## src/rtl/seq_divider.sv

```systemverilog
// Iterative radix-2 restoring divider: signed or unsigned WIDTH-bit quotient and
// remainder, one quotient bit per cycle, with divide-by-zero flagging.
module seq_divider #(
  parameter int WIDTH = 32
) (
  input  logic             i_clk,
  input  logic             i_rst_n,
  input  logic             i_start,
  input  logic             i_signed_op,
  input  logic [WIDTH-1:0] i_dividend,
  input  logic [WIDTH-1:0] i_divisor,
  output logic             o_busy,
  output logic             o_done,
  output logic [WIDTH-1:0] o_quotient,
  output logic [WIDTH-1:0] o_remainder,
  output logic             o_div_by_zero
);

  localparam int CW = $clog2(WIDTH + 1);

  typedef enum logic [1:0] {
    S_IDLE,
    S_CALC,
    S_FINISH
  } state_t;

  state_t           r_state;
  logic [CW-1:0]    r_count;
  logic [WIDTH-1:0] r_rem;
  logic [WIDTH-1:0] r_quo;
  logic [WIDTH-1:0] r_div;
  logic             r_sign_q;
  logic             r_sign_r;
  logic             r_dbz_pending;
  logic             r_busy;
  logic             r_done;
  logic [WIDTH-1:0] r_quotient;
  logic [WIDTH-1:0] r_remainder;
  logic             r_div_by_zero;

  logic             w_dividend_neg;
  logic             w_divisor_neg;
  logic [WIDTH-1:0] w_abs_dividend;
  logic [WIDTH-1:0] w_abs_divisor;
  logic [WIDTH:0]   w_shift;
  logic [WIDTH:0]   w_trial;

  assign w_dividend_neg = i_signed_op & i_dividend[WIDTH-1];
  assign w_divisor_neg  = i_signed_op & i_divisor[WIDTH-1];

  // Magnitudes are treated as unsigned, so -2^(WIDTH-1) negates to 2^(WIDTH-1) exactly.
  assign w_abs_dividend = w_dividend_neg ? -i_dividend : i_dividend;
  assign w_abs_divisor  = w_divisor_neg  ? -i_divisor  : i_divisor;

  // The remainder is always below the divisor, so WIDTH+1 bits hold the shifted value
  // and the MSB of the trial difference is a reliable borrow.
  assign w_shift = {r_rem, r_quo[WIDTH-1]};
  assign w_trial = w_shift - {1'b0, r_div};

  // NOTE: datapath registers are reset too, so an aborted divide leaves no stale state.
  always_ff @(posedge i_clk or negedge i_rst_n) begin
    if (!i_rst_n) begin
      r_state       <= S_IDLE;
      r_count       <= '0;
      r_rem         <= '0;
      r_quo         <= '0;
      r_div         <= '0;
      r_sign_q      <= 1'b0;
      r_sign_r      <= 1'b0;
      r_dbz_pending <= 1'b0;
      r_busy        <= 1'b0;
      r_done        <= 1'b0;
      r_quotient    <= '0;
      r_remainder   <= '0;
      r_div_by_zero <= 1'b0;
    end else begin
      r_done <= 1'b0;
      case (r_state)
        S_IDLE: begin
          if (i_start) begin
            r_busy        <= 1'b1;
            r_div_by_zero <= 1'b0;
            if (i_divisor == '0) begin
              r_quo         <= '1;
              r_rem         <= i_dividend;
              r_sign_q      <= 1'b0;
              r_sign_r      <= 1'b0;
              r_dbz_pending <= 1'b1;
              r_state       <= S_FINISH;
            end else begin
              r_quo         <= w_abs_dividend;
              r_div         <= w_abs_divisor;
              r_rem         <= '0;
              r_sign_q      <= w_dividend_neg ^ w_divisor_neg;
              r_sign_r      <= w_dividend_neg;
              r_dbz_pending <= 1'b0;
              r_count       <= CW'(WIDTH);
              r_state       <= S_CALC;
            end
          end
        end
        S_CALC: begin
          if (!w_trial[WIDTH]) begin
            r_rem <= w_trial[WIDTH-1:0];
            r_quo <= {r_quo[WIDTH-2:0], 1'b1};
          end else begin
            r_rem <= w_shift[WIDTH-1:0];
            r_quo <= {r_quo[WIDTH-2:0], 1'b0};
          end
          r_count <= r_count - CW'(1);
          if (r_count == CW'(1)) r_state <= S_FINISH;
        end
        S_FINISH: begin
          r_quotient    <= r_sign_q ? -r_quo : r_quo;
          r_remainder   <= r_sign_r ? -r_rem : r_rem;
          r_div_by_zero <= r_dbz_pending;
          r_done        <= 1'b1;
          r_busy        <= 1'b0;
          r_state       <= S_IDLE;
        end
        default: r_state <= S_IDLE;
      endcase
    end
  end

  assign o_busy        = r_busy;
  assign o_done        = r_done;
  assign o_quotient    = r_quotient;
  assign o_remainder   = r_remainder;
  assign o_div_by_zero = r_div_by_zero;

endmodule
```

## config.mk

```make
export PLATFORM = ihp-sg13g2
export DESIGN_NAME = seq_divider
export DESIGN_NICKNAME = d
export VERILOG_FILES = /design/src/rtl/seq_divider.sv
export SDC_FILE = /design/constraint.sdc
export NUM_CORES = 1
export LEC_CHECK = 0
export ABC_AREA = 1
export BUFFER_PORTS_ARGS = -buffer_cell sg13g2_buf_2
export CORE_MARGIN = 22
export CORE_UTILIZATION = 60
export DETAILED_ROUTE_END_ITERATION = 8
export GPL_TIMING_DRIVEN = 0
export PLACE_DENSITY_LB_ADDON = 0.1
export SKIP_LAST_GASP = 1
export SLEW_MARGIN = 20
export SYNTH_ARGS = -nofsm -noshare
export SYNTH_HDL_FRONTEND = slang
export SYNTH_SLANG_ARGS = --single-unit
```

## constraint.sdc

```tcl
create_clock -name i_clk -period 5.8 [get_ports i_clk]
set_clock_uncertainty 0.1 [all_clocks]
set_input_delay 0 -clock i_clk [delete_from_list [all_inputs] [get_ports i_clk]]
set_output_delay 0 -clock i_clk [all_outputs]
set_load 0.01 [all_outputs]
```

# Word level (Yosys, flattened, before mapping)
# Cells that the tools add are included.
# totals
register_bits	174
inputBits	68
output_inout_bits	67
word_cells	66
# op_classes
n_reduce_logical	10
bitwise	4
n_eq_ne	6
n_addsub	6
n_mux	27
# ops
op	n
32-bit 2-to-1 mux	9
32-bit negator	4
32-bit one-hot mux with 2 select lines	2
33-bit by 32-bit subtractor with 33-bit output	1
32-bit zero test	1
6-bit 2-to-1 mux	2
6-bit one-hot mux with 2 select lines	1
2-bit AND reduction	4
1-bit 2-to-1 mux	7
6-bit by 1-bit equality test with 1-bit output (second input constant)	1
2-bit 2-to-1 mux	3
2-bit != test (second input constant)	3
3-bit AND reduction	2
6-bit by 1-bit subtractor with 6-bit output (second input constant)	1
1-bit one-hot mux with 2 select lines	2
2-bit one-hot mux with 2 select lines	1
2-bit nonzero test	2
1-bit AND	2
2-bit by 1-bit equality test with 1-bit output (second input constant)	1
2-bit equality test (second input constant)	1
2-bit zero test	1
1-bit inverter	1
1-bit XOR	1

# Depth between registers and ports, before layout
# Gate-level depths: netlist (run 1).
# logic_depth
word_depth	5
depth_mapped	43
depth_no_buf	43

# Worst setup path before layout (run 1)
# OpenSTA, ideal clock, no wires.
# synth_timing
path_kind	input port to flip-flop
start	input i_divisor[2]
end	register r_rem[21]
setup_time_ns	0.122
slack_ns	2.810
arrival_time_ns	2.768
path_buffers	1
t_required_ns	5.578
path_stages	39
cell_sequence	inv_2 > nand3_1 > or2_1 > nor3_2 > nand2_2 > or2_1 > or2_1 > nor2_2 > inv_2 > nor3_2 > nand2b_2 > nor2_2 > inv_1 > nor2_2 > inv_2 > nor3_2 > nand2b_2 > nor2_2 > [3 not listed] > nor2_2 > inv_1 > nor2_2 > nand3b_1 > or2_1 > nor2_2 > inv_1 > nor2_2 > inv_2 > nor3_2 > nand2b_2 > nor3_2 > inv_4 > nor2_2 > buf_8 > a21oi_1 > nor2b_1 > a21oi_2
# synth_lines
item	line_no	rtl
from (decl)	11	input logic [WIDTH-1:0] i_divisor,
to (signal assigned)	85	r_rem <= i_dividend;
to (signal assigned)	104	r_rem <= w_trial[WIDTH-1:0];
to (signal assigned)	107	r_rem <= w_shift[WIDTH-1:0];
to (decl)	29	logic [WIDTH-1:0] r_rem;

# Worst setup path in the final report (run 1)
# layout_timing
start	input i_divisor[1]
end	register r_div[22]
# layout_between
elab_chain_len	3
word_cells_on_any_way	5
cone_classes	1 x add/sub; 1 x mux; 1 x bitwise; 2 x reduce/logical
# layout_rtl
item	line_no	rtl
parallel branches: the longest is 3 deep, another holds 32-bit negator	n/a	
to (signal assigned)	92	r_div <= w_abs_divisor;
to (decl)	31	logic [WIDTH-1:0] r_div;
# Parallel ways; which one is timed is not known.
# A chain may end at the register's enable or synchronous reset.

==> flow_summary.html, run 1 <==
<table>
<tr><th>Metric</th><th>Value</th></tr>
<tr><th colspan="2">Logic synthesis</th></tr>
<tr><td>Fraction of the yosys area taken by sequential cells</td><td>0.413</td></tr>
<tr><td>Net Count, Synth</td><td>1571</td></tr>
<tr><td>Commonest cells in the netlist</td><td>239 x sg13g2_nor2_1, 203 x sg13g2_nand2_1, 174 x sg13g2_dfrbpq_1, 156 x sg13g2_a21oi_1, 148 x sg13g2_inv_1</td></tr>
<tr><td>Number of standard cells after synthesis</td><td>1503</td></tr>
<tr><td>Proportion of synthesized area in mux cells</td><td>0.000880</td></tr>
<tr><td>Cell variety after synth</td><td>30</td></tr>
<tr><td>Avg Inst Size Synth</td><td>13.7 sq um</td></tr>
<tr><td>Area share of the largest cell type after synthesis</td><td>0.413</td></tr>
<tr><td>Ys flop type</td><td>sg13g2_dfrbpq_1</td></tr>
<tr><td>Total number of yosys warnings</td><td>1</td></tr>
<tr><td>Netlist area before placement</td><td>20600 sq um</td></tr>
<tr><td>Top post-synthesis cells by area</td><td>sg13g2_dfrbpq_1 41%, sg13g2_xnor2_1 8.7%, sg13g2_nor2_1 8.4%</td></tr>
<tr><td>Area share of xor/xnor cells in the synthesized design</td><td>0.108</td></tr>
<tr><td>Simple logic cell fraction of the synthesized area</td><td>0.238</td></tr>
<tr><td>Number of synthesized register bits</td><td>174</td></tr>
<tr><td>Dominant cell by count in the synthesized netlist</td><td>sg13g2_nor2_1</td></tr>
<tr><td>Main combinational cell family by area after synthesis</td><td>simple AND/OR/NAND/NOR gates</td></tr>
<tr><td>Biggest area consumer among synthesized cells</td><td>sg13g2_dfrbpq_1</td></tr>
<tr><td>Compound-Gate Fraction of Synth Area</td><td>0.150</td></tr>
<tr><th colspan="2">Global routing</th></tr>
<tr><td>Number of antenna violations at the first check in global routing</td><td>0</td></tr>
<tr><td>Overall global routing resource usage</td><td>0.132</td></tr>
<tr><td>Gr busiest metal</td><td>Metal2</td></tr>
<tr><td>Maximum number of pins on one net before global-route repair</td><td>17</td></tr>
<tr><td>Global-route wire length before repair</td><td>78800 microns</td></tr>
<tr><td>GRT Residual Overflow</td><td>0</td></tr>
<tr><td>Metal2 layer usage reported by global route</td><td>0.313</td></tr>
<tr><td>Metal3 Track Usage GR</td><td>0.218</td></tr>
<tr><td>Metal4 usage</td><td>0.00788</td></tr>
<tr><td>Number of global-route vias before repair</td><td>11400</td></tr>
<tr><th colspan="2">Routing</th></tr>
<tr><td>Metal4 layer wire length in the routed design</td><td>3410 microns</td></tr>
<tr><td>Remaining antenna violation count</td><td>0</td></tr>
<tr><td>Average wire length per cell after detail routing</td><td>27.4 microns</td></tr>
<tr><td>Via count</td><td>11500</td></tr>
<tr><td>Routed wire length on Metal3</td><td>23900 microns</td></tr>
<tr><td>Wire length reported by the detailed router</td><td>52000 microns</td></tr>
<tr><td>Via density per instance</td><td>6.07</td></tr>
<tr><td>Wl on Metal2</td><td>24600 microns</td></tr>
<tr><td>Number of DRC violations after detailed routing</td><td>0</td></tr>
<tr><td>DR pass1 iterations</td><td>5</td></tr>
<tr><td>Violation count after the first detailed-route iteration</td><td>736</td></tr>
<tr><th colspan="2">Clocking</th></tr>
<tr><td>Number of instances resized during post-cts repair</td><td>0</td></tr>
<tr><td>Number of post-CTS setup repair buffers</td><td>0</td></tr>
<tr><td>Clock tree from TritonCTS</td><td>done</td></tr>
<tr><td>Source-to-sink clock delay at the later pin of the worst-skew pair</td><td>380 ps</td></tr>
<tr><td>Buffer levels on the longest clock path</td><td>3</td></tr>
<tr><td>Number of buffers created by CTS</td><td>49</td></tr>
<tr><td>Root Buffer Master</td><td>sg13g2_buf_8</td></tr>
<tr><td>H-tree levels</td><td>5</td></tr>
<tr><td>CTS Hold Bufs</td><td>103</td></tr>
<tr><td>Clock net sink count</td><td>174</td></tr>
<tr><td>Clock transition at path regs</td><td>30 ps</td></tr>
<tr><th colspan="2">Critical path</th></tr>
<tr><td>Flop-to-flop setup slack</td><td>1930 ps</td></tr>
<tr><td>Dominant cell type by count on the critical path</td><td>sg13g2_nor2_2</td></tr>
<tr><td>Buffering stage count on the worst path with inverters included</td><td>16</td></tr>
<tr><td>Cell family with most CP delay</td><td>simple AND/OR/NAND/NOR gates</td></tr>
<tr><td>Delay contributed by the slowest stage of the critical path</td><td>380 ps</td></tr>
<tr><td>Worst setup path category</td><td>in2reg</td></tr>
<tr><td>Largest fanout on the critical path</td><td>8</td></tr>
<tr><td>Depth of the most critical reg-to-reg path</td><td>32</td></tr>
<tr><td>Origin of the critical flop-to-flop path</td><td>r_rem[0]</td></tr>
<tr><td>Nature of the critical path startpoint</td><td>primary input</td></tr>
<tr><td>Critical-path cell with the highest stage delay</td><td>sg13g2_dlygate4sd3_1</td></tr>
<tr><td>Cell count along the critical path</td><td>42</td></tr>
<tr><td>Critical path launch point</td><td>i_divisor[1]</td></tr>
<tr><td>Worst reg2reg path endpoint</td><td>o_remainder[31]</td></tr>
<tr><td>CP Data Required Time</td><td>5960 ps</td></tr>
<tr><td>Crit path capture type</td><td>register</td></tr>
<tr><td>Critical path data arrival time</td><td>4410 ps</td></tr>
<tr><th colspan="2">Status</th></tr>
<tr><td>Failing checks</td><td>fanout limit</td></tr>
<tr><td>Run status</td><td>complete, but fails checks</td></tr>
<tr><th colspan="2">Floorplan</th></tr>
<tr><td>Die boundary width</td><td>229 microns</td></tr>
<tr><td>Initial core utilization</td><td>0.614</td></tr>
<tr><td>Number of placement rows</td><td>48</td></tr>
<tr><td>Vert. Die Dim</td><td>229 microns</td></tr>
<tr><td>Core region area</td><td>33600 sq um</td></tr>
<tr><td>I/O pins</td><td>135</td></tr>
<tr><td>Taps Inserted</td><td>0</td></tr>
<tr><td>Die outline area</td><td>52600 sq um</td></tr>
<tr><th colspan="2">Placed design</th></tr>
<tr><td>Pre-CTS WS</td><td>2040 ps</td></tr>
<tr><td>Number of I/O port buffers</td><td>134</td></tr>
<tr><td>Total half-perimeter wirelength after legalization and detailed placement</td><td>40000 microns</td></tr>
<tr><td>Placer's final routability congestion estimate</td><td>0.569</td></tr>
<tr><td>Placed inst area</td><td>22500 sq um</td></tr>
<tr><th colspan="2">Timing</th></tr>
<tr><td>Pins over their fanout limit</td><td>1</td></tr>
<tr><td>Hold Violations, Final</td><td>0</td></tr>
<tr><td>Slew of the pin with the lowest slew margin</td><td>349 ps</td></tr>
<tr><td>RSZ-0062 raised after global routing</td><td>false</td></tr>
<tr><td>PnR worst setup slack</td><td>1550 ps</td></tr>
<tr><td>Max transition margin</td><td>0.861</td></tr>
<tr><td>Setup tns final</td><td>0 ps</td></tr>
<tr><td>Final number of setup-violating endpoints</td><td>0</td></tr>
<tr><td>Fmax</td><td>0.235 GHz</td></tr>
<tr><td>Final Cycle Share</td><td>0.733</td></tr>
<tr><td>Max Slew Vio Count</td><td>0</td></tr>
<tr><td>Final critical delay including setup and external delays</td><td>4250 ps</td></tr>
<tr><th colspan="2">Power and ir drop</th></tr>
<tr><td>Worst ir drop on vdd</td><td>4.89 mV</td></tr>
<tr><td>Leakage dissipation</td><td>687 nW</td></tr>
<tr><td>Final Power</td><td>4.84 mW</td></tr>
<tr><td>Power per cell area</td><td>188 nW/um^2</td></tr>
<tr><th colspan="2">Worst hold path</th></tr>
<tr><td>Path type of the worst min-delay path</td><td>in2reg</td></tr>
<tr><td>Count of cells along the worst hold path</td><td>4</td></tr>
<tr><td>WHS Endpoint</td><td>r_div[0]</td></tr>
<tr><td>Beginning of the worst hold path</td><td>i_divisor[0]</td></tr>
<tr><th colspan="2">Finish</th></tr>
<tr><td>Area Overhead vs Synth</td><td>25.0%</td></tr>
<tr><td>Fraction of final layout cells sized beyond drive strength 1</td><td>0.151</td></tr>
<tr><td>Utilization of the core after routing</td><td>0.767</td></tr>
<tr><td>Final design area excluding fillers</td><td>25800 sq um</td></tr>
<tr><td>Count of antenna diodes in the layout</td><td>0</td></tr>
<tr><td>Number of nets in the final layout</td><td>1953</td></tr>
<tr><th colspan="2">Flow run</th></tr>
<tr><td>Maxcap violations</td><td>0</td></tr>
</table>
worst register-to-register path, delay by kind of cell (launching register included):
kind,cells,stage delay (ps)
AND/OR/NAND/NOR,20,2570
buffers and inverters,8,430
AO/OA/AOI/OAI,3,330
flip-flops,1,210
XOR/XNOR,1,100
cell usage in the layout, fill, tap and decap left out, drive strengths merged:
cell	instances
dlygate4sd3	103
buf	358
mux2	1
xnor2	123
nand4	1
nor2b	16
dfrbpq	174
nand2b	21
a21oi	166
a221oi	1
a22oi	48
or2	5
nor2	270
nand3	44
nor3	42
inv	175
nand2	207
o21ai	97
nand3b	4
a21o	10
xor2	31
power breakdown:
group | internal [mW] | switching, mW | total, mW
clock | 0.826 | 0.409 | 1.24
sequential | 1.96 | 0.124 | 2.08
combinational | 0.666 | 0.850 | 1.52
routing by layer:
metal	vias up	part of all wire
Metal4	16	0.066
Metal1	5730	-
Metal5	-	0.0031
Metal2	5302	0.47
Metal3	461	0.46
per-stage QoR:
stage          cells  hold WS [ps]
6_report        1897           117
5_1_grt         1897           101
4_1_cts         1897          82.3
3_5_place_dp    1731           100
3_3_place_gp    1637          85.0
2_1_floorplan   1503         -2.99
worst max path at each step:
stage,end,slack [ps]
floorplan,r_rem[21],2810
detailed placement,r_rem[11],2040
global route,r_div[22],1260
finish,r_div[22],1550
global placement,o_remainder[31],2220
CTS,r_div[22],1830
cell type report:
class	count	area, sq um
buffer	81	934
clock buffer	49	1500
clock inverter	14	76.2
fill	1494	7830
inverter	161	911
multi-input combinational	1087	10300
sequential	174	8520
timing repair buffer	331	3580
kinds of logic after synthesis:
family | Yosys count
AND/OR/NAND/NOR | 610
AO/OA/AOI/OAI | 322
buffers and inverters | 242
flip-flops | 174
XOR/XNOR | 154
multiplexers | 1
state kept, by name, summed over array words and instances, names as in the netlist:
name and flops:
o_busy 1, o_done 1, r_sign_r 1, r_state 2
r_div 32, o_remainder 32, r_dbz_pending 1, o_div_by_zero 1
r_quo 32, r_count 6, r_rem 32, o_quotient 32
r_sign_q 1
(Power assumes the default switching activity.)
==> run 2, diff against run 1 <==
clock period = 4.3 ns   (was 5.8 ns; I/O delays follow)
==> flow_summary.html, run 2 (same netlist as run 1, synthesis figures left out) <==
<table>
<tr><th>Metric</th><th>Value</th></tr>
<tr><th colspan="2">Status</th></tr>
<tr><td>Run status</td><td>complete, but fails checks</td></tr>
<tr><td>Failing checks</td><td>fanout limit</td></tr>
<tr><th colspan="2">Clocking</th></tr>
<tr><td>Clock transition at path regs</td><td>30 ps</td></tr>
<tr><td>Source-to-sink clock delay at the later pin of the worst-skew pair</td><td>380 ps</td></tr>
<tr><td>Root Buffer Master</td><td>sg13g2_buf_8</td></tr>
<tr><td>Clock net sink count</td><td>174</td></tr>
<tr><td>H-tree levels</td><td>5</td></tr>
<tr><td>Buffer levels on the longest clock path</td><td>3</td></tr>
<tr><td>Number of buffers created by CTS</td><td>49</td></tr>
<tr><td>Clock tree from TritonCTS</td><td>done</td></tr>
<tr><th colspan="2">Routing</th></tr>
<tr><td>Remaining antenna violation count</td><td>0</td></tr>
<tr><td>Violation count after the first detailed-route iteration</td><td>623</td></tr>
<tr><td>Via density per instance</td><td>6.11</td></tr>
<tr><td>Via count</td><td>11700</td></tr>
<tr><td>Average wire length per cell after detail routing</td><td>27.5 microns</td></tr>
<tr><td>DR pass1 iterations</td><td>5</td></tr>
<tr><td>Wire length reported by the detailed router</td><td>52500 microns</td></tr>
<tr><td>Number of DRC violations after detailed routing</td><td>0</td></tr>
<tr><th colspan="2">Global routing</th></tr>
<tr><td>Maximum number of pins on one net before global-route repair</td><td>17</td></tr>
<tr><td>Number of global-route vias before repair</td><td>11400</td></tr>
<tr><td>GRT Residual Overflow</td><td>0</td></tr>
<tr><td>Overall global routing resource usage</td><td>0.132</td></tr>
<tr><td>Global-route wire length before repair</td><td>78800 microns</td></tr>
<tr><td>Number of antenna violations at the first check in global routing</td><td>0</td></tr>
<tr><th colspan="2">Timing</th></tr>
<tr><td>PnR worst setup slack</td><td>134 ps</td></tr>
<tr><td>Final number of setup-violating endpoints</td><td>0</td></tr>
<tr><td>Slew of the pin with the lowest slew margin</td><td>344 ps</td></tr>
<tr><td>Max transition margin</td><td>0.863</td></tr>
<tr><td>Pins over their fanout limit</td><td>1</td></tr>
<tr><td>Setup tns final</td><td>0 ps</td></tr>
<tr><td>Max Slew Vio Count</td><td>0</td></tr>
<tr><td>Final Cycle Share</td><td>0.969</td></tr>
<tr><td>Final critical delay including setup and external delays</td><td>4170 ps</td></tr>
<tr><td>Hold slack</td><td>114 ps</td></tr>
<tr><td>RSZ-0062 raised after global routing</td><td>true</td></tr>
<tr><td>Hold Violations, Final</td><td>0</td></tr>
<tr><td>Fmax</td><td>0.240 GHz</td></tr>
<tr><th colspan="2">Critical path</th></tr>
<tr><td>Crit path capture type</td><td>register</td></tr>
<tr><td>Worst setup path category</td><td>in2reg</td></tr>
<tr><td>Critical path launch point</td><td>i_divisor[1]</td></tr>
<tr><td>Critical-path cell with the highest stage delay</td><td>sg13g2_dlygate4sd3_1</td></tr>
<tr><td>Delay contributed by the slowest stage of the critical path</td><td>370 ps</td></tr>
<tr><td>Buffering stage count on the worst path with inverters included</td><td>14</td></tr>
<tr><td>Origin of the critical flop-to-flop path</td><td>r_rem[0]</td></tr>
<tr><td>Largest fanout on the critical path</td><td>8</td></tr>
<tr><td>Cell count along the critical path</td><td>42</td></tr>
<tr><td>Nature of the critical path startpoint</td><td>primary input</td></tr>
<tr><td>CP Data Required Time</td><td>4450 ps</td></tr>
<tr><td>Dominant cell type by count on the critical path</td><td>sg13g2_nor2_2</td></tr>
<tr><td>Depth of the most critical reg-to-reg path</td><td>32</td></tr>
<tr><td>Cell family with most CP delay</td><td>simple AND/OR/NAND/NOR gates</td></tr>
<tr><td>Critical path data arrival time</td><td>4320 ps</td></tr>
<tr><th colspan="2">Finish</th></tr>
<tr><td>Final instance count without filler cells</td><td>1907</td></tr>
<tr><td>Area Overhead vs Synth</td><td>25.5%</td></tr>
<tr><td>Number of nets in the final layout</td><td>1963</td></tr>
<tr><td>Fraction of final layout cells sized beyond drive strength 1</td><td>0.153</td></tr>
<tr><td>Final design area excluding fillers</td><td>25900 sq um</td></tr>
<tr><td>Count of antenna diodes in the layout</td><td>0</td></tr>
<tr><td>Utilization of the core after routing</td><td>0.770</td></tr>
<tr><td>Leading cell type in the layout, fill and taps excluded</td><td>sg13g2_nor2_1</td></tr>
<tr><td>Number of filler cells placed in the layout</td><td>1478</td></tr>
<tr><td>Most used cells in the layout excluding fill and tap cells</td><td>238 x sg13g2_nor2_1, 203 x sg13g2_nand2_1, 174 x sg13g2_dfrbpq_1</td></tr>
<tr><th colspan="2">Floorplan</th></tr>
<tr><td>Vert. Die Dim</td><td>229 microns</td></tr>
<tr><td>Die outline area</td><td>52600 sq um</td></tr>
<tr><td>Core region area</td><td>33600 sq um</td></tr>
<tr><td>Taps Inserted</td><td>0</td></tr>
<tr><td>Number of placement rows</td><td>48</td></tr>
<tr><td>Die boundary width</td><td>229 microns</td></tr>
<tr><td>I/O pins</td><td>135</td></tr>
<tr><td>Initial core utilization</td><td>0.614</td></tr>
<tr><th colspan="2">Worst hold path</th></tr>
<tr><td>Count of cells along the worst hold path</td><td>4</td></tr>
<tr><td>Beginning of the worst hold path</td><td>i_divisor[0]</td></tr>
<tr><td>Path type of the worst min-delay path</td><td>in2reg</td></tr>
<tr><th colspan="2">Flow run</th></tr>
<tr><td>Maxcap violations</td><td>0</td></tr>
<tr><th colspan="2">Placed design</th></tr>
<tr><td>Total half-perimeter wirelength after legalization and detailed placement</td><td>40000 microns</td></tr>
<tr><td>Post-Place Cells</td><td>1731</td></tr>
<tr><td>Placer's final routability congestion estimate</td><td>0.569</td></tr>
<tr><td>Pre-CTS WS</td><td>541 ps</td></tr>
<tr><td>Number of I/O port buffers</td><td>134</td></tr>
<tr><td>Placed inst area</td><td>22500 sq um</td></tr>
<tr><th colspan="2">Power and ir drop</th></tr>
<tr><td>Final Power</td><td>6.52 mW</td></tr>
<tr><td>Worst ir drop on vdd</td><td>6.58 mV</td></tr>
<tr><td>Power per cell area</td><td>252 nW/um^2</td></tr>
<tr><td>Leakage dissipation</td><td>684 nW</td></tr>
</table>
run 2: cell count changes in the layout (fill, tap and decap cells not counted), sizes merged:
cell	before	now
buf	358	368
run 2: what timing repair did:
| action | 4_1_cts | 5_1_grt |
|---|---|---|
| resized for setup | 0 | 8 |
| endpoints found under the setup margin | 0 | 5 |
| setup buffers | 0 | 10 |
| hold endpoints to repair | 101 | 0 |
| hold buffers | 103 | 0 |
run 2: routing by layer:
| layer | track usage | vias up | routed length [microns] |
|---|---|---|---|
| Metal5 | 0.000800 | - | 176 |
| Metal1 | - | 5751 | - |
| Metal4 | 0.00788 | 15 | 3460 |
| Metal3 | 0.218 | 505 | 23900 |
| Metal2 | 0.313 | 5390 | 24900 |
run 2: where the power goes:
part	total (mW)	switching [mW]	internal, mW
sequential	2.81	0.168	2.64
clock	1.66	0.549	1.11
combinational	2.05	1.15	0.900
total	6.52	1.87	4.66
run 2: layout make-up:
class                      count  area, sq um  share of cell area
buffer                        81          934              0.0361
clock buffer                  49         1500              0.0581
clock inverter                14         76.2             0.00294
inverter                     161          911              0.0352
multi-input combinational   1087        10300               0.396
sequential                   174         8520               0.329
timing repair buffer         341         3680               0.142
run 2: path summary, 6_finish.rpt:
kind	to	slack (ps)
max in group asynchronous	o_remainder[22]	3140
max	r_rem[13]	130
min reg2reg	o_quotient[11]	200
min in group asynchronous	r_quo[16]	200
max reg2reg	o_remainder[31]	430
min	r_div[0]	110
run 2: worst reg2reg max path: cells and delay by family (launching register included):
family / cells / stage delay [ps]
XOR/XNOR: 1 / 110
flip-flops: 1 / 210
AND/OR/NAND/NOR: 20 / 2590
buffers and inverters: 8 / 430
AO/OA/AOI/OAI: 3 / 330
==> run 3, diff against run 2 <==
BUFFER_PORTS_ARGS = -buffer_cell sg13g2_buf_4   (was -buffer_cell sg13g2_buf_2)
PLACE_DENSITY = 0.91   (was unset)
PLACE_DENSITY_LB_ADDON = unset   (was 0.1)
==> flow_summary.html, run 3 (same netlist as run 1, synthesis figures left out) <==
<table>
<tr><th>Metric</th><th>Value</th></tr>
<tr><th colspan="2">Status</th></tr>
<tr><td>Run status</td><td>complete, but fails checks</td></tr>
<tr><td>Failing checks</td><td>fanout limit</td></tr>
<tr><th colspan="2">Critical path</th></tr>
<tr><td>Cell family with most CP delay</td><td>simple AND/OR/NAND/NOR gates</td></tr>
<tr><td>Cell count along the critical path</td><td>42</td></tr>
<tr><td>Critical-path cell with the highest stage delay</td><td>sg13g2_dlygate4sd3_1</td></tr>
<tr><td>Depth of the most critical reg-to-reg path</td><td>31</td></tr>
<tr><td>Delay contributed by the slowest stage of the critical path</td><td>380 ps</td></tr>
<tr><td>Largest fanout on the critical path</td><td>8</td></tr>
<tr><td>Worst setup path category</td><td>in2reg</td></tr>
<tr><td>Crit path capture type</td><td>register</td></tr>
<tr><td>Origin of the critical flop-to-flop path</td><td>r_quo[1]</td></tr>
<tr><td>Buffering stage count on the worst path with inverters included</td><td>16</td></tr>
<tr><td>Critical path launch point</td><td>i_divisor[0]</td></tr>
<tr><td>CP Data Required Time</td><td>4450 ps</td></tr>
<tr><td>Critical path data arrival time</td><td>4170 ps</td></tr>
<tr><td>Nature of the critical path startpoint</td><td>primary input</td></tr>
<tr><td>Dominant cell type by count on the critical path</td><td>sg13g2_nor2_2</td></tr>
<tr><th colspan="2">Timing</th></tr>
<tr><td>Final Cycle Share</td><td>0.933</td></tr>
<tr><td>Hold slack</td><td>48.1 ps</td></tr>
<tr><td>Final critical delay including setup and external delays</td><td>4010 ps</td></tr>
<tr><td>Pins over their fanout limit</td><td>1</td></tr>
<tr><td>Hold Violations, Final</td><td>0</td></tr>
<tr><td>Max Slew Vio Count</td><td>0</td></tr>
<tr><td>Max transition margin</td><td>0.838</td></tr>
<tr><td>Fmax</td><td>0.249 GHz</td></tr>
<tr><td>Final number of setup-violating endpoints</td><td>0</td></tr>
<tr><td>Slew of the pin with the lowest slew margin</td><td>406 ps</td></tr>
<tr><th colspan="2">Global routing</th></tr>
<tr><td>Number of global-route vias before repair</td><td>11600</td></tr>
<tr><td>GRT Residual Overflow</td><td>0</td></tr>
<tr><td>Number of antenna violations at the first check in global routing</td><td>0</td></tr>
<tr><td>Overall global routing resource usage</td><td>0.144</td></tr>
<tr><td>Maximum number of pins on one net before global-route repair</td><td>17</td></tr>
<tr><td>Global-route wire length before repair</td><td>85300 microns</td></tr>
<tr><th colspan="2">Power and ir drop</th></tr>
<tr><td>Part of the power in registers</td><td>0.425</td></tr>
<tr><td>Part of the total power dissipated in combinational logic</td><td>0.322</td></tr>
<tr><td>Power per cell area</td><td>250 nW/um^2</td></tr>
<tr><td>Worst ir drop on vdd</td><td>4.72 mV</td></tr>
<tr><td>Clock Power Share</td><td>0.253</td></tr>
<tr><td>Net switching power figure</td><td>1.97 mW</td></tr>
<tr><td>Switching Share</td><td>0.296</td></tr>
<tr><td>Final Power</td><td>6.64 mW</td></tr>
<tr><td>Power Internal</td><td>4.67 mW</td></tr>
<tr><td>Leakage dissipation</td><td>707 nW</td></tr>
<tr><th colspan="2">Floorplan</th></tr>
<tr><td>Number of placement rows</td><td>48</td></tr>
<tr><td>Die outline area</td><td>52600 sq um</td></tr>
<tr><td>Initial core utilization</td><td>0.614</td></tr>
<tr><td>Vert. Die Dim</td><td>229 microns</td></tr>
<tr><td>Core region area</td><td>33600 sq um</td></tr>
<tr><td>Die boundary width</td><td>229 microns</td></tr>
<tr><td>I/O pins</td><td>135</td></tr>
<tr><td>Taps Inserted</td><td>0</td></tr>
<tr><th colspan="2">Finish</th></tr>
<tr><td>Count of antenna diodes in the layout</td><td>0</td></tr>
<tr><td>Utilization of the core after routing</td><td>0.790</td></tr>
<tr><td>Area Overhead vs Synth</td><td>28.7%</td></tr>
<tr><td>Leading cell type in the layout, fill and taps excluded</td><td>sg13g2_nor2_1</td></tr>
<tr><td>Number of nets in the final layout</td><td>1955</td></tr>
<tr><td>Final design area excluding fillers</td><td>26600 sq um</td></tr>
<tr><td>Most used cells in the layout excluding fill and tap cells</td><td>239 x sg13g2_nor2_1, 203 x sg13g2_nand2_1, 174 x sg13g2_dfrbpq_1</td></tr>
<tr><td>Fraction of final layout cells sized beyond drive strength 1</td><td>0.156</td></tr>
<tr><th colspan="2">Routing</th></tr>
<tr><td>Average wire length per cell after detail routing</td><td>30.1 microns</td></tr>
<tr><td>Via density per instance</td><td>6.46</td></tr>
<tr><td>DR pass1 iterations</td><td>5</td></tr>
<tr><td>Remaining antenna violation count</td><td>0</td></tr>
<tr><td>Via count</td><td>12300</td></tr>
<tr><td>Wire length reported by the detailed router</td><td>57100 microns</td></tr>
<tr><td>Violation count after the first detailed-route iteration</td><td>1129</td></tr>
<tr><td>Number of DRC violations after detailed routing</td><td>0</td></tr>
<tr><th colspan="2">Placed design</th></tr>
<tr><td>Placer's final routability congestion estimate</td><td>0.534</td></tr>
<tr><td>Number of I/O port buffers</td><td>134</td></tr>
<tr><td>Total half-perimeter wirelength after legalization and detailed placement</td><td>40400 microns</td></tr>
<tr><td>Placed inst area</td><td>23300 sq um</td></tr>
<tr><th colspan="2">Clocking</th></tr>
<tr><td>Number of buffers created by CTS</td><td>49</td></tr>
<tr><td>Root Buffer Master</td><td>sg13g2_buf_8</td></tr>
<tr><td>H-tree levels</td><td>5</td></tr>
<tr><td>Clock transition at path regs</td><td>30 ps</td></tr>
<tr><td>Buffer levels on the longest clock path</td><td>3</td></tr>
<tr><td>Clock net sink count</td><td>174</td></tr>
<tr><td>Source-to-sink clock delay at the later pin of the worst-skew pair</td><td>380 ps</td></tr>
<tr><td>Clock tree from TritonCTS</td><td>done</td></tr>
<tr><th colspan="2">Flow run</th></tr>
<tr><td>Maxcap violations</td><td>0</td></tr>
<tr><th colspan="2">Worst hold path</th></tr>
<tr><td>Path type of the worst min-delay path</td><td>in2async</td></tr>
</table>
-- run 3: metal layers --
metal / routed length, microns / vias up / GRT usage / part of all wire
Metal5: 235 / - / 0 / 0.0041
Metal2: 26600 / 5631 / 0.365 / 0.47
Metal1: - / 5746 / - / -
Metal3: 24000 / 858 / 0.214 / 0.42
Metal4: 6320 / 28 / 0.0154 / 0.11
-- run 3: power by group through the flow --
stage | logic (mW) | clock network [mW] | registers (mW)
after floorplan | 1.48 | 0 | 2.78
after global placement | 1.83 | 0 | 2.81
after detailed placement | 1.94 | 0 | 2.83
after CTS | 2.04 | 1.66 | 2.82
after global routing | 2.31 | 1.74 | 2.84
final | 2.14 | 1.68 | 2.83
-- run 3: metrics by stage --
step | cells | setup slack, ps | setup TNS (ps)
floorplan | 1503 | 1310 | 0
global placement | 1637 | 755 | 0
detailed placement | 1733 | 470 | 0
CTS | 1896 | 314 | 0
global route | 1899 | -13.9 | -26.0
finish | 1899 | 286 | 0
-- run 3: worst paths after layout --
check | slack, ps | to
worst max-delay path | 290 | r_div[22]
worst min-delay path | 50 | r_quo[21]
max in group asynchronous | 3240 | r_rem[14]
worst max register to register | 320 | o_quotient[31]
min in group i_clk | 130 | r_div[0]
worst min register to register | 200 | o_div_by_zero
-- run 3: area by class of cell --
class                      count  area, sq um
multi-input combinational   1087        10300
sequential                   174         8520
fill                        1217         7070
timing repair buffer         333         4320
clock buffer                  49         1500
buffer                        81          934
inverter                     161          913
clock inverter                14         76.2
-- run 3: repair_timing --
item	4_1_cts	5_1_grt
resized for setup	0	9
endpoints found under the setup margin	0	24
hold buffers	100	0
setup buffers	0	3
endpoints found under the hold margin	101	0
-- run 3: worst min-delay path: cells and delay by family --
kind,cells,cell delay [ps]
buf+inv,3,380
